$ cat src/rtl/rect_fill_pkg.sv
// Shared types for the rectangle fill engine and its pattern generator.
package rect_fill_pkg;

    typedef enum logic [1:0] {
        MODE_SOLID   = 2'd0,
        MODE_XSTRIPE = 2'd1,
        MODE_YSTRIPE = 2'd2,
        MODE_CHECKER = 2'd3
    } fill_mode_e;

    typedef enum logic [1:0] {
        IDLE = 2'd0,
        FILL = 2'd1,
        DONE = 2'd2
    } fill_state_e;

endpackage

$ cat src/rtl/rect_fill_pattern.sv
// Combinational colour-pattern generator: (mode, colour, x, y) -> pixel colour.
// Kept standalone so line/circle engines can reuse the same patterns.
module rect_fill_pattern
    import rect_fill_pkg::*;
#(
    parameter int X_W      = 8,
    parameter int Y_W      = 7,
    parameter int COLOUR_W = 3
) (
    input  fill_mode_e          mode,
    input  logic [COLOUR_W-1:0] colour,
    input  logic [X_W-1:0]      x,
    input  logic [Y_W-1:0]      y,
    output logic [COLOUR_W-1:0] pixel
);

    // Select the pixel colour for the requested pattern.
    always_comb begin
        // NOTE: default assigned first so no path leaves pixel unassigned (no latch).
        pixel = colour;
        case (mode)
            MODE_SOLID:   pixel = colour;
            MODE_XSTRIPE: pixel = x[COLOUR_W-1:0];
            MODE_YSTRIPE: pixel = y[COLOUR_W-1:0];
            MODE_CHECKER: pixel = (x[0] ^ y[0]) ? ~colour : colour;
            default:      pixel = colour;
        endcase
    end

endmodule

$ cat src/rtl/rect_fill.sv
// Rectangle fill engine: plots an inclusive axis-aligned rectangle into the
// VGA adapter framebuffer one pixel per clock, column-major (y fastest).
module rect_fill
    import rect_fill_pkg::*;
#(
    parameter int SCREEN_W = 160,
    parameter int SCREEN_H = 120,
    parameter int X_W      = 8,
    parameter int Y_W      = 7,
    parameter int COLOUR_W = 3
) (
    input  logic                clk,
    input  logic                rst_n,
    input  logic                start,
    input  logic [1:0]          mode,
    input  logic [COLOUR_W-1:0] colour,
    input  logic [X_W-1:0]      x0,
    input  logic [Y_W-1:0]      y0,
    input  logic [X_W-1:0]      x1,
    input  logic [Y_W-1:0]      y1,
    output logic                busy,
    output logic                done,
    output logic [X_W-1:0]      vga_x,
    output logic [Y_W-1:0]      vga_y,
    output logic [COLOUR_W-1:0] vga_colour,
    output logic                vga_plot
);

    localparam logic [X_W-1:0] X_MAX = X_W'(SCREEN_W - 1);
    localparam logic [Y_W-1:0] Y_MAX = Y_W'(SCREEN_H - 1);

    fill_state_e         state_q, state_d;
    fill_mode_e          mode_q, pat_mode;
    logic [COLOUR_W-1:0] colour_q, pat_colour, pixel;
    logic [X_W-1:0]      x0_q, x1_q, x_q, x_d, x1_clamp;
    logic [Y_W-1:0]      y0_q, y1_q, y_q, y_d, y1_clamp;
    logic [COLOUR_W-1:0] colour_out_q;
    logic                load, empty;

    // Clamp the far corner to the screen and flag rectangles with no pixels.
    always_comb begin
        x1_clamp = (x1 > X_MAX) ? X_MAX : x1;
        y1_clamp = (y1 > Y_MAX) ? Y_MAX : y1;
        empty    = (x0 > x1_clamp) || (y0 > y1_clamp) || (x0 > X_MAX) || (y0 > Y_MAX);
        load     = (state_q == IDLE) && start;
    end

    // Next state and next scan coordinate; equality is tested before
    // incrementing so x1 = 2**X_W-1 never wraps.
    always_comb begin
        state_d    = state_q;
        x_d        = x_q;
        y_d        = y_q;
        pat_mode   = mode_q;
        pat_colour = colour_q;
        case (state_q)
            IDLE: begin
                pat_mode   = fill_mode_e'(mode);
                pat_colour = colour;
                x_d        = x0;
                y_d        = y0;
                if (start) state_d = empty ? DONE : FILL;
            end
            FILL: begin
                if (y_q == y1_q) begin
                    y_d = y0_q;
                    if (x_q == x1_q) state_d = DONE;
                    else             x_d = x_q + 1'b1;
                end else begin
                    y_d = y_q + 1'b1;
                end
            end
            DONE: begin
                if (!start) state_d = IDLE;
            end
            default: state_d = IDLE;
        endcase
    end

    rect_fill_pattern #(
        .X_W      (X_W),
        .Y_W      (Y_W),
        .COLOUR_W (COLOUR_W)
    ) u_pattern (
        .mode   (pat_mode),
        .colour (pat_colour),
        .x      (x_d),
        .y      (y_d),
        .pixel  (pixel)
    );

    // State register; reset aborts a fill immediately.
    always_ff @(posedge clk or negedge rst_n) begin
        // NOTE: non-blocking assignments so every register updates from pre-edge values.
        if (!rst_n) state_q <= IDLE;
        else        state_q <= state_d;
    end

    // Latch the request at the IDLE sampling edge and advance the plot coordinate.
    always_ff @(posedge clk or negedge rst_n) begin
        // NOTE: all datapath registers are reset so outputs are defined from the first cycle.
        if (!rst_n) begin
            mode_q       <= MODE_SOLID;
            colour_q     <= '0;
            x0_q         <= '0;
            y0_q         <= '0;
            x1_q         <= '0;
            y1_q         <= '0;
            x_q          <= '0;
            y_q          <= '0;
            colour_out_q <= '0;
        end else begin
            if (load) begin
                mode_q   <= fill_mode_e'(mode);
                colour_q <= colour;
                x0_q     <= x0;
                y0_q     <= y0;
                x1_q     <= x1_clamp;
                y1_q     <= y1_clamp;
            end
            if (load || state_q == FILL) begin
                x_q          <= x_d;
                y_q          <= y_d;
                colour_out_q <= pixel;
            end
        end
    end

    assign busy       = (state_q == FILL);
    assign vga_plot   = (state_q == FILL);
    assign done       = (state_q == DONE);
    assign vga_x      = x_q;
    assign vga_y      = y_q;
    assign vga_colour = colour_out_q;

endmodule

$ cat config.mk
export PLATFORM = ihp-sg13g2
export DESIGN_NAME = rect_fill
export DESIGN_NICKNAME = d
export VERILOG_FILES = /design/src/rtl/rect_fill_pkg.sv /design/src/rtl/rect_fill_pattern.sv /design/src/rtl/rect_fill.sv
export SDC_FILE = /design/constraint.sdc
export NUM_CORES = 1
export LEC_CHECK = 0
export ABC_CLOCK_PERIOD_IN_PS = 2400
export BUFFER_PORTS_ARGS = -buffer_cell sg13g2_buf_4
export CORE_ASPECT_RATIO = 1.4
export CORE_MARGIN = 20
export CORE_UTILIZATION = 50
export DETAILED_ROUTE_END_ITERATION = 10
export PLACE_DENSITY = 0.78
export SLEW_MARGIN = 25
export SYNTH_ARGS = -nofsm -noshare
export SYNTH_HDL_FRONTEND = slang
export SYNTH_HIERARCHICAL = 1
export SYNTH_SLANG_ARGS = --single-unit
$ cat constraint.sdc
create_clock -name clk -period 2.4 [get_ports clk]
set_input_delay 0.36 -clock clk [delete_from_list [all_inputs] [get_ports clk]]
set_output_delay 0.36 -clock clk [all_outputs]
set_load 0.02 [all_outputs]
==> impl_results.md, run 1 <==
* Drt wl/cell at 27.4 um
* Crit path kind: register to register
* Worst-Skew Late Latency at between 200 and 250 ps
* P_leak at about 300 nW
* Post_cts resized at 0
* P per Cell Area at 428 nW/um2
* Setup Skew at 5.93 ps
* Drt pass-1 iters at 4
* Die span in x at 130 um
* Worst VDD drop at 0.00385 V
* Gate count after technology mapping at 367
* Yosys Warn Count at 4
* Die H at 167 um
* Ports at just under 60
* CTS tree: built
* Total grt overflow at 0
* RSZ-0062 raised after global routing: false
* RePlAce Congestion at about 0.52
* CORE AREA at 10900 um2
* Fmax at 483 MHz
* Setup bufs post-CTS at 0
* Clock Tree Buf Depth at 2
* CP Cell Sequence: xor2_1 -> nor4_2 -> nand4_1 -> o21ai_1 -> a21oi_1 -> a221oi_1 -> xnor2_1 -> xnor2_1 -> mux4_1 -> mux2_1
* Slew Limit Fails at 0
* TAP cells at 0
* Setup violators final at 0
* Post-route ant nets at 0
* CP startpoint kind: register
* Fin nets at 485
* Max-fanout violation count at 0
* Port buffer count at 58
* Pin count of the biggest net entering global routing at 9
* Clock sink count at 47
* First-pass GRT wire length at 19300 um
* Fraction of layout cells with a size suffix above 1 at 0.168
* Slew @ Worst Pin at 397 ps
* Std cell rows at 32
* CP max FO at 6
* DIE AREA at 21700 um2
* Total CTS buffers at 9
* Tot GR Track Use at 0.0785
* Outcome: finished, final reports clean
* Antenna violations before repair at 0
* MaxCap Viol Count at 0
* Post-layout min period at 2070 ps
* Antenna cells at 0
* DRC viols at 0
* Final WL at 12200 um
* H-tree depth at 3
* Max_slew headroom at 0.842
* Most used cell, CP: xnor2_1
* Syn Nets at 405
* Max stage delay on crit path at around 280 ps
* WP buf/inv at 0
* Via-to-Cell Ratio at between 6 and 7
* Root Driver: buf_4
* Final Hold Fails at 0
* Avg Inst Size Synth at between 15 and 20 um2
* Hold Crit Class: register to register
* Area growth syn-to-layout at 17.6%
* Hpwl dp at 9960 um
* Critical path's slowest cell: a221oi_1
* Total number of vias at 2909
* CP Capture Type: register
* CTS Hold Bufs at 0
* Initial Util at 0.525
* TNS Setup at 0 ps
* Crit share post-route at 0.862
* Top delay family on crit path: compound AO/OA/AOI/OAI gates
* Tot Pwr at 2.88 mW
* Number of global-route vias before repair at 2900
* Commonest cells after routing, fill and taps aside: 67 x buf_4, 47 x dfrbpq_1, 38 x inv_1
* CTS clk-pin slew, worst paths at 50 ps
* Drt first-iter violations at 196
* WP data required at 2520 ps
* Worst Path Arrival at 2190 ps
* Mapped Area at 5730 um2
* Leading cell type in the layout, fill and taps excluded: buf_4
area by class of cell:
| class | count | area (um2) |
|---|---|---|
| Clock buffer | 9 | 131 |
| Multi-Input combinational cell | 262 | 3020 |
| Sequential cell | 47 | 2300 |
| Fill cell | 581 | 4180 |
| Inverter | 37 | 201 |
| Clock inverter | 1 | 5.44 |
| Timing Repair Buffer | 90 | 1070 |
registers in the layout (all words and copies together), names as in the netlist, 3 cells and up:
register    count
vga_x           8
x1_q            8
vga_y           7
y0_q            7
y1_q            7
colour_q        3
vga_colour      3
final timing paths:
kind	startpoint	end	slack (ps)	cells past startpoint
max reg2reg	vga_y[3]	vga_colour[1]	330	10
max	vga_y[3]	vga_colour[1]	330	10
min	y0_q[5]	y0_q[5]	290	2
max in group asynchronous	rst_n	vga_y[1]	1530	3
min reg2reg	y0_q[5]	y0_q[5]	290	2
min in group asynchronous	rst_n	x1_q[1]	350	1
report_power, final:
group          internal (mW)  switching [mW]
combinational          0.522           0.516
sequential              1.38           0.159
clock                  0.139           0.168
stage by stage:
stage | cell area [um2] | cells | util | hold slack (ps) | worst slack [ps]
after floorplan | 5730 | 367 | - | 262 | 473
final | 6740 | 446 | 0.617 | 293 | 330
after CTS | 6740 | 446 | 0.617 | 296 | 345
after detailed placement | 6600 | 436 | 0.605 | 282 | 354
after global routing | 6740 | 446 | 0.617 | 299 | 156
after global placement | 6600 | 436 | 0.605 | 276 | 477
per-layer routing:
layer   share of wire  global-route usage  wire, um  vias up
Metal5              0                   0         0        -
Metal4          0.046                   0       565        0
Metal3           0.40               0.110      4920       88
Metal2           0.55               0.219      6730     1341
Metal1              -                   -         -     1480
worst min-delay path, cell delays in order (launching register included):
cell      delay, ps
dfrbpq_1        180
nand2_1          40
o21ai_1          40
No activity file was read; power rests on OpenSTA's default activity.
==> inputs of run 2 (changes only) <==
--- a/config.mk
+++ b/config.mk
@@ -7,11 +7,13 @@
 export LEC_CHECK = 0
 export ABC_CLOCK_PERIOD_IN_PS = 2400
 export BUFFER_PORTS_ARGS = -buffer_cell sg13g2_buf_4
+export CAP_MARGIN = 20
 export CORE_ASPECT_RATIO = 1.4
 export CORE_MARGIN = 20
 export CORE_UTILIZATION = 50
 export DETAILED_ROUTE_END_ITERATION = 10
 export PLACE_DENSITY = 0.78
+export RECOVER_POWER = 50
 export SLEW_MARGIN = 25
 export SYNTH_ARGS = -nofsm -noshare
 export SYNTH_HDL_FRONTEND = slang
==> impl_results.md, run 2 (synthesized netlist as in run 1, its figures left out) <==
* Slew @ Worst Pin at 395 ps (-2.06 ps)
* Metal3 wire len at 4890 um (-0.51%)
* Commonest cells after routing, fill and taps aside: 56 x buf_4, 47 x dfrbpq_1, 43 x buf_1
* Worst VDD drop at 0.00383 V (-0.45%)
* Worst Path Arrival at 2170 ps (-20 ps)
* Max-fanout violation count at 0 (unchanged)
* Most used cell, CP: xnor2_1
* Post-route setup slack at 345 ps (+14.7 ps)
* Root Driver: buf_4
* Antenna cells at 0 (unchanged)
* Non-Filler Instances at 446 (unchanged)
* Net Sw Frac at 0.295 (+0.00272)
* Setup violators final at 0 (unchanged)
* TAP cells at 0 (unchanged)
* Crit path kind: register to register
* CTS Hold Bufs at 0 (unchanged)
* Worst-Skew Late Latency at 230 ps (about the same)
* TNS Setup at 0 ps (unchanged)
* Post-layout min period at 2060 ps (-14.7 ps)
* CP Capture Type: register
* Highest Signal Layer: Metal5
* Hold Startpoint: y0_q[5]
* CP max FO at 6 (unchanged)
* Post-route ant nets at 0 (unchanged)
* RSZ-0062 raised after global routing: false
* P per Cell Area at 425 nW/um2 (-0.72%)
* Length of routed wiring on Metal2 at 6550 um (-2.7%)
* Placed instance area at 6600 um2 (unchanged)
* Drt first-iter violations at 182 (-7.1%)
* Hold Crit Class: register to register
* CORE AREA at 10900 um2 (unchanged)
* Top delay family on crit path: compound AO/OA/AOI/OAI gates
* Total CTS buffers at 9 (unchanged)
* Drt wl/cell at 27.3 um (-0.20%)
* CTS clk-pin slew, worst paths at 50 ps (about the same)
* H-tree depth at 3 (unchanged)
* WP buf/inv at 0 (unchanged)
* Initial Util at 0.525 (unchanged)
* Max stage delay on crit path at 280 ps (about the same)
* Clock sink count at 47 (unchanged)
* MaxCap Viol Count at 0 (unchanged)
* Fin nets at 485 (unchanged)
* CTS tree: built
* Drt pass-1 iters at 4 (unchanged)
* Int Power at 1.99 mW (-2.3%)
* WP data required at 2520 ps (about the same)
* Switching power at 0.835 mW (-0.98%)
* Crit share post-route at 0.856 (-0.00613)
* P_leak at 303 nW (+0.62%)
* CP Launch Point: vga_y[3]
* Clock Tree Buf Depth at 2 (unchanged)
* Logic pwr share at 0.350 (-0.010)
* Antenna violations before repair at 0 (unchanged)
* Final WL at 12200 um (-0.20%)
* Pin count of the biggest net entering global routing at 9 (unchanged)
* Outcome: finished, final reports clean
* Final instance area at 6660 um2 (-1.2%)
* Area growth syn-to-layout at 16.2%
* Die span in x at 130 um (unchanged)
* Final Hold Fails at 0 (unchanged)
* DP Cell Count at 436 (unchanged)
* RePlAce Congestion at 0.523 (unchanged)
* Critical path's slowest cell: a221oi_1
* DRC viols at 0 (unchanged)
* Ports at 59 (unchanged)
* Clock power share at 0.108 (about the same)
* Leading cell type in the layout, fill and taps excluded: buf_4
* CP Cell Sequence: xor2_1 -> nor4_2 -> nand4_1 -> o21ai_1 -> a21oi_1 -> a221oi_1 -> xnor2_1 -> xnor2_1 -> mux4_1 -> mux2_1
* Via-to-Cell Ratio at 6.52 (unchanged)
* Slew Limit Fails at 0 (unchanged)
* Fraction of layout cells with a size suffix above 1 at 0.143 (-0.0247)
* Setup Skew at 5.35 ps (-0.577 ps)
* Worst flop-to-flop path startpoint: vga_y[3]
* Metal4 WL at 738 um (+31%)
* Std cell rows at 32 (unchanged)
* Setup bufs post-CTS at 0 (unchanged)
* Total number of vias at 2909 (unchanged)
* Total grt overflow at 0 (unchanged)
* Die H at 167 um (unchanged)
* Reg power frac at 0.542 (+0.009)
* DIE AREA at 21700 um2 (unchanged)
* Number of global-route vias before repair at 2900 (unchanged)
* First-pass GRT wire length at 19300 um (unchanged)
* Port buffer count at 58 (unchanged)
* Tot GR Track Use at 0.0785 (unchanged)
* Max_slew headroom at 0.843 (about the same)
* CP startpoint kind: register
* Hpwl dp at 9960 um (unchanged)
* Fmax at 487 MHz (+0.72%)
* Worst slack, placed at 354 ps (unchanged)
* Post_cts resized at 0 (unchanged)
==> run 2: worst paths after layout <==
kind	endpoint	slack, ps	cells past startpoint
min	y0_q[5]	290	2
min reg2reg	y0_q[5]	290	2
min in group asynchronous	x1_q[1]	480	1
max reg2reg	vga_colour[1]	340	10
max	vga_colour[1]	340	10
max in group asynchronous	vga_y[1]	1400	3
==> run 2: metal layers <==
metal,vias to the layer above,track usage
Metal5,-,0
Metal4,2,0
Metal3,94,0.110
Metal2,1333,0.219
Metal1,1480,-
==> run 2: worst reg2reg max path, stage delays in order, from the launching register on <==
cell      delay, ps
dfrbpq_1        230
xor2_1          130
nor4_2          160
nand4_1         260
o21ai_1         150
a21oi_1          70
a221oi_1        280
xnor2_1         230
xnor2_1         110
mux4_1          200
mux2_1          110
==> run 2: area by class of cell <==
cell class	count	area (um2)
Clock inverter	1	5.44
Sequential cell	47	2300
Multi-Input combinational cell	262	3020
Clock buffer	9	131
Fill cell	589	4260
Inverter	37	201
Timing Repair Buffer	90	994
==> run 2: power by group through the flow <==
stage / registers (mW) / logic, mW / clock network (mW)
2_1_floorplan: 1.57 / 0.623 / 0
3_3_place_gp: 1.54 / 1.02 / 0
3_5_place_dp: 1.55 / 1.04 / 0
4_1_cts: 1.54 / 1.05 / 0.314
5_1_grt: 1.56 / 1.09 / 0.337
6_report: 1.53 / 0.990 / 0.305
==> run 2: per-stage QoR <==
step | total power, mW | util | hold WS [ps]
after floorplan | 2.20 | - | 262
after global placement | 2.56 | 0.605 | 276
after detailed placement | 2.59 | 0.605 | 282
after CTS | 2.90 | 0.617 | 296
after global routing | 2.98 | 0.610 | 299
final | 2.83 | 0.610 | 293
==> inputs of run 3 (changes only) <==
--- a/config.mk
+++ b/config.mk
@@ -5,6 +5,7 @@
 export SDC_FILE = /design/constraint.sdc
 export NUM_CORES = 1
 export LEC_CHECK = 0
+export ABC_AREA = 1
 export ABC_CLOCK_PERIOD_IN_PS = 2400
 export BUFFER_PORTS_ARGS = -buffer_cell sg13g2_buf_4
 export CAP_MARGIN = 20
@@ -12,7 +13,7 @@
 export CORE_MARGIN = 20
 export CORE_UTILIZATION = 50
 export DETAILED_ROUTE_END_ITERATION = 10
-export PLACE_DENSITY = 0.78
+export PLACE_DENSITY = 0.79
 export RECOVER_POWER = 50
 export SLEW_MARGIN = 25
 export SYNTH_ARGS = -nofsm -noshare
==> impl_results.md, run 3 <==
* H-tree depth at 3 (unchanged)
* TAP cells at 0 (unchanged)
* Max-fanout violation count at 0 (unchanged)
* Metal3 wire len at 4400 um (-10%)
* Total grt overflow at 0 (unchanged)
* Leading area contributor after synthesis: dfrbpq_1
* Root Driver: buf_4
* Port buffer count at 58 (unchanged)
* CTS clk-pin slew, worst paths at 50 ps (about the same)
* Post_cts resized at 0 (unchanged)
* Tot GR Track Use at 0.0785 (about the same)
* Antenna violations before repair at 0 (unchanged)
* Synth cell types at 27
* Post-layout min period at 1890 ps (-164 ps)
* Yosys top cell area share at 0.428
* Hpwl dp at 9400 um (-5.6%)
* Clock sink count at 47 (unchanged)
* P per Cell Area at 547 nW/um2 (+29%)
* CTS tree: built
* Mapped Area at 5380 um2 (-6.1%)
* Synth top cells by count: 87 x nand2_1, 51 x inv_1, 48 x o21ai_1, 47 x dfrbpq_1, 47 x nor2_1
* Area growth syn-to-layout at 18.7%
* First-pass GRT wire length at 18200 um (-5.7%)
* Total number of vias at 2909 (unchanged)
* DIE AREA at 20800 um2 (-4.4%)
* RePlAce Congestion at 0.483 (-7.7%)
* Max_slew headroom at 0.846 (+0.00355)
* Post-route ant nets at 0 (unchanged)
* Slew @ Worst Pin at 386 ps (-8.91 ps)
* Sequential area share after synthesis at 0.428
* DRC viols at 0 (unchanged)
* WP data required at 2520 ps (about the same)
* Hold Slack at 300 ps (+7.91 ps)
* Std cell rows at 31 (-3.1%)
* CP startpoint kind: register
* Count leader, synth: nand2_1
* Drt first-iter violations at 127 (-30%)
* Ranking of synthesized cells by area: dfrbpq_1 43%, nand2_1 12%, o21ai_1 8.1%, nor2_1 6.3%, inv_1 5.2%
* CP Capture Type: register
* Total CTS buffers at 9 (unchanged)
* Worst flop-to-flop path startpoint: vga_y[6]
* Highest Signal Layer: Metal5
* Outcome: finished, final reports clean
* Worst-Skew Late Latency at 230 ps (about the same)
* P_leak at 269 nW (-11%)
* Setup Skew at 9.54 ps (+4.18 ps)
* Final WL at 11500 um (-5.7%)
* Worst VDD drop at 0.00818 V (+110%)
* RSZ-0062 raised after global routing: false
* Die span in x at 128 um (-2.1%)
* Final Hold Fails at 0 (unchanged)
* Leading cell type in the layout, fill and taps excluded: nand2_1
* Commonest cells after routing, fill and taps aside: 87 x nand2_1, 58 x buf_4, 52 x inv_1
* Antenna cells at 0 (unchanged)
* TNS Setup at 0 ps (unchanged)
* Drt pass-1 iters at 4 (unchanged)
* Drt wl/cell at 23.4 um (-14%)
* Via-to-Cell Ratio at 5.92 (-9.2%)
* Setup bufs post-CTS at 0 (unchanged)
* Initial Util at 0.526 (+0.000922)
* Number of global-route vias before repair at 2866 (-1.2%)
* CTS Hold Bufs at 0 (unchanged)
* Pin count of the biggest net entering global routing at 9 (unchanged)
* Crit path kind: register to register
* Die H at 163 um (-2.3%)
* CP Launch Point: vga_y[6]
* Hold Crit Class: register to register
* Slew Limit Fails at 0 (unchanged)
* Gate count after technology mapping at 410 (+12%)
* Yosys reg bits at 47
* CORE AREA at 10200 um2 (-6.2%)
* Yosys Warn Count at 4 (unchanged)
* Length of routed wiring on Metal2 at 6770 um (+3.4%)
* Fraction of layout cells with a size suffix above 1 at 0.143 (-0.000932)
* Avg Inst Size Synth at 13.1 um2 (-16%)
* Top_reg_cell synth: dfrbpq_1
* Hold Startpoint: colour_q[1]
* Clock Tree Buf Depth at 2 (unchanged)
* Crit share post-route at 0.788 (-0.0685)
* Syn Nets at 448 (+11%)
* Fmax at 529 MHz (+8.7%)
* Metal4 WL at 298 um (-60%)
* Fin nets at 530 (+9.3%)
* Number of fill cells in the layout at 586 (-0.51%)
* Setup violators final at 0 (unchanged)
* Worst Path Arrival at 2010 ps (-160 ps)
* Ports at 59 (unchanged)
* CP max FO at 8 (+2)
* MaxCap Viol Count at 0 (unchanged)
-- run 3: final timing paths --
kind | end | cells after the start | slack [ps]
min in group asynchronous | colour_q[1] | 2 | 650
max in group asynchronous | vga_y[2] | 3 | 1400
min reg2reg | colour_q[1] | 2 | 300
max | vga_colour[1] | 13 | 510
max reg2reg | vga_colour[1] | 13 | 510
min | colour_q[1] | 2 | 300
-- run 3: stage by stage --
step | setup slack, ps | instances | cell area [um2] | power (mW) | util
2_1_floorplan | 805 | 410 | 5380 | 2.70 | -
3_3_place_gp | 639 | 481 | 6310 | 3.18 | 0.616
3_5_place_dp | 579 | 481 | 6310 | 3.22 | 0.616
4_1_cts | 559 | 491 | 6440 | 3.54 | 0.629
5_1_grt | 344 | 491 | 6380 | 3.71 | 0.624
6_report | 509 | 491 | 6380 | 3.49 | 0.624
-- run 3: cell families after synthesis --
kind of cell | after synthesis | synth area share
flip-flops | 47 | 0.428
buffers and inverters | 66 | 0.0735
multiplexers | 7 | 0.0236
XOR/XNOR | 17 | 0.0459
AND/OR/NAND/NOR | 185 | 0.274
AO/OA/AOI/OAI | 88 | 0.155
-- run 3: worst max-delay path, cell delays in order, from the launching register on --
cell and delay [ps]:
dfrbpq_1 270, xnor2_1 130, nand2_1 110, nor2_2 80, nand2_2 100, inv_1 190
nor2_1 80, o21ai_1 260, inv_1 100, nand2_1 50, nand3_1 140, nand3_1 80
nand2_1 70, mux2_1 120
-- run 3: routing by layer --
metal | vias to the layer above | global-route usage
Metal4 | 2 | 0
Metal5 | - | 0
Metal3 | 70 | 0.111
Metal2 | 1301 | 0.215
Metal1 | 1536 | -
-- run 3: area by class of cell --
class	count	area [um2]	area share
Clock inverter	1	5.44	0.000853
Timing Repair Buffer	84	973	0.152
Multi-Input combinational cell	297	2680	0.420
Sequential cell	47	2300	0.361
Clock buffer	9	131	0.0205
Inverter	53	292	0.0458
-- run 3: power by group --
part	switching, mW	internal (mW)	total (mW)
combinational	0.823	0.584	1.41
clock	0.172	0.139	0.312
sequential	0.210	1.57	1.78
total	1.21	2.29	3.49
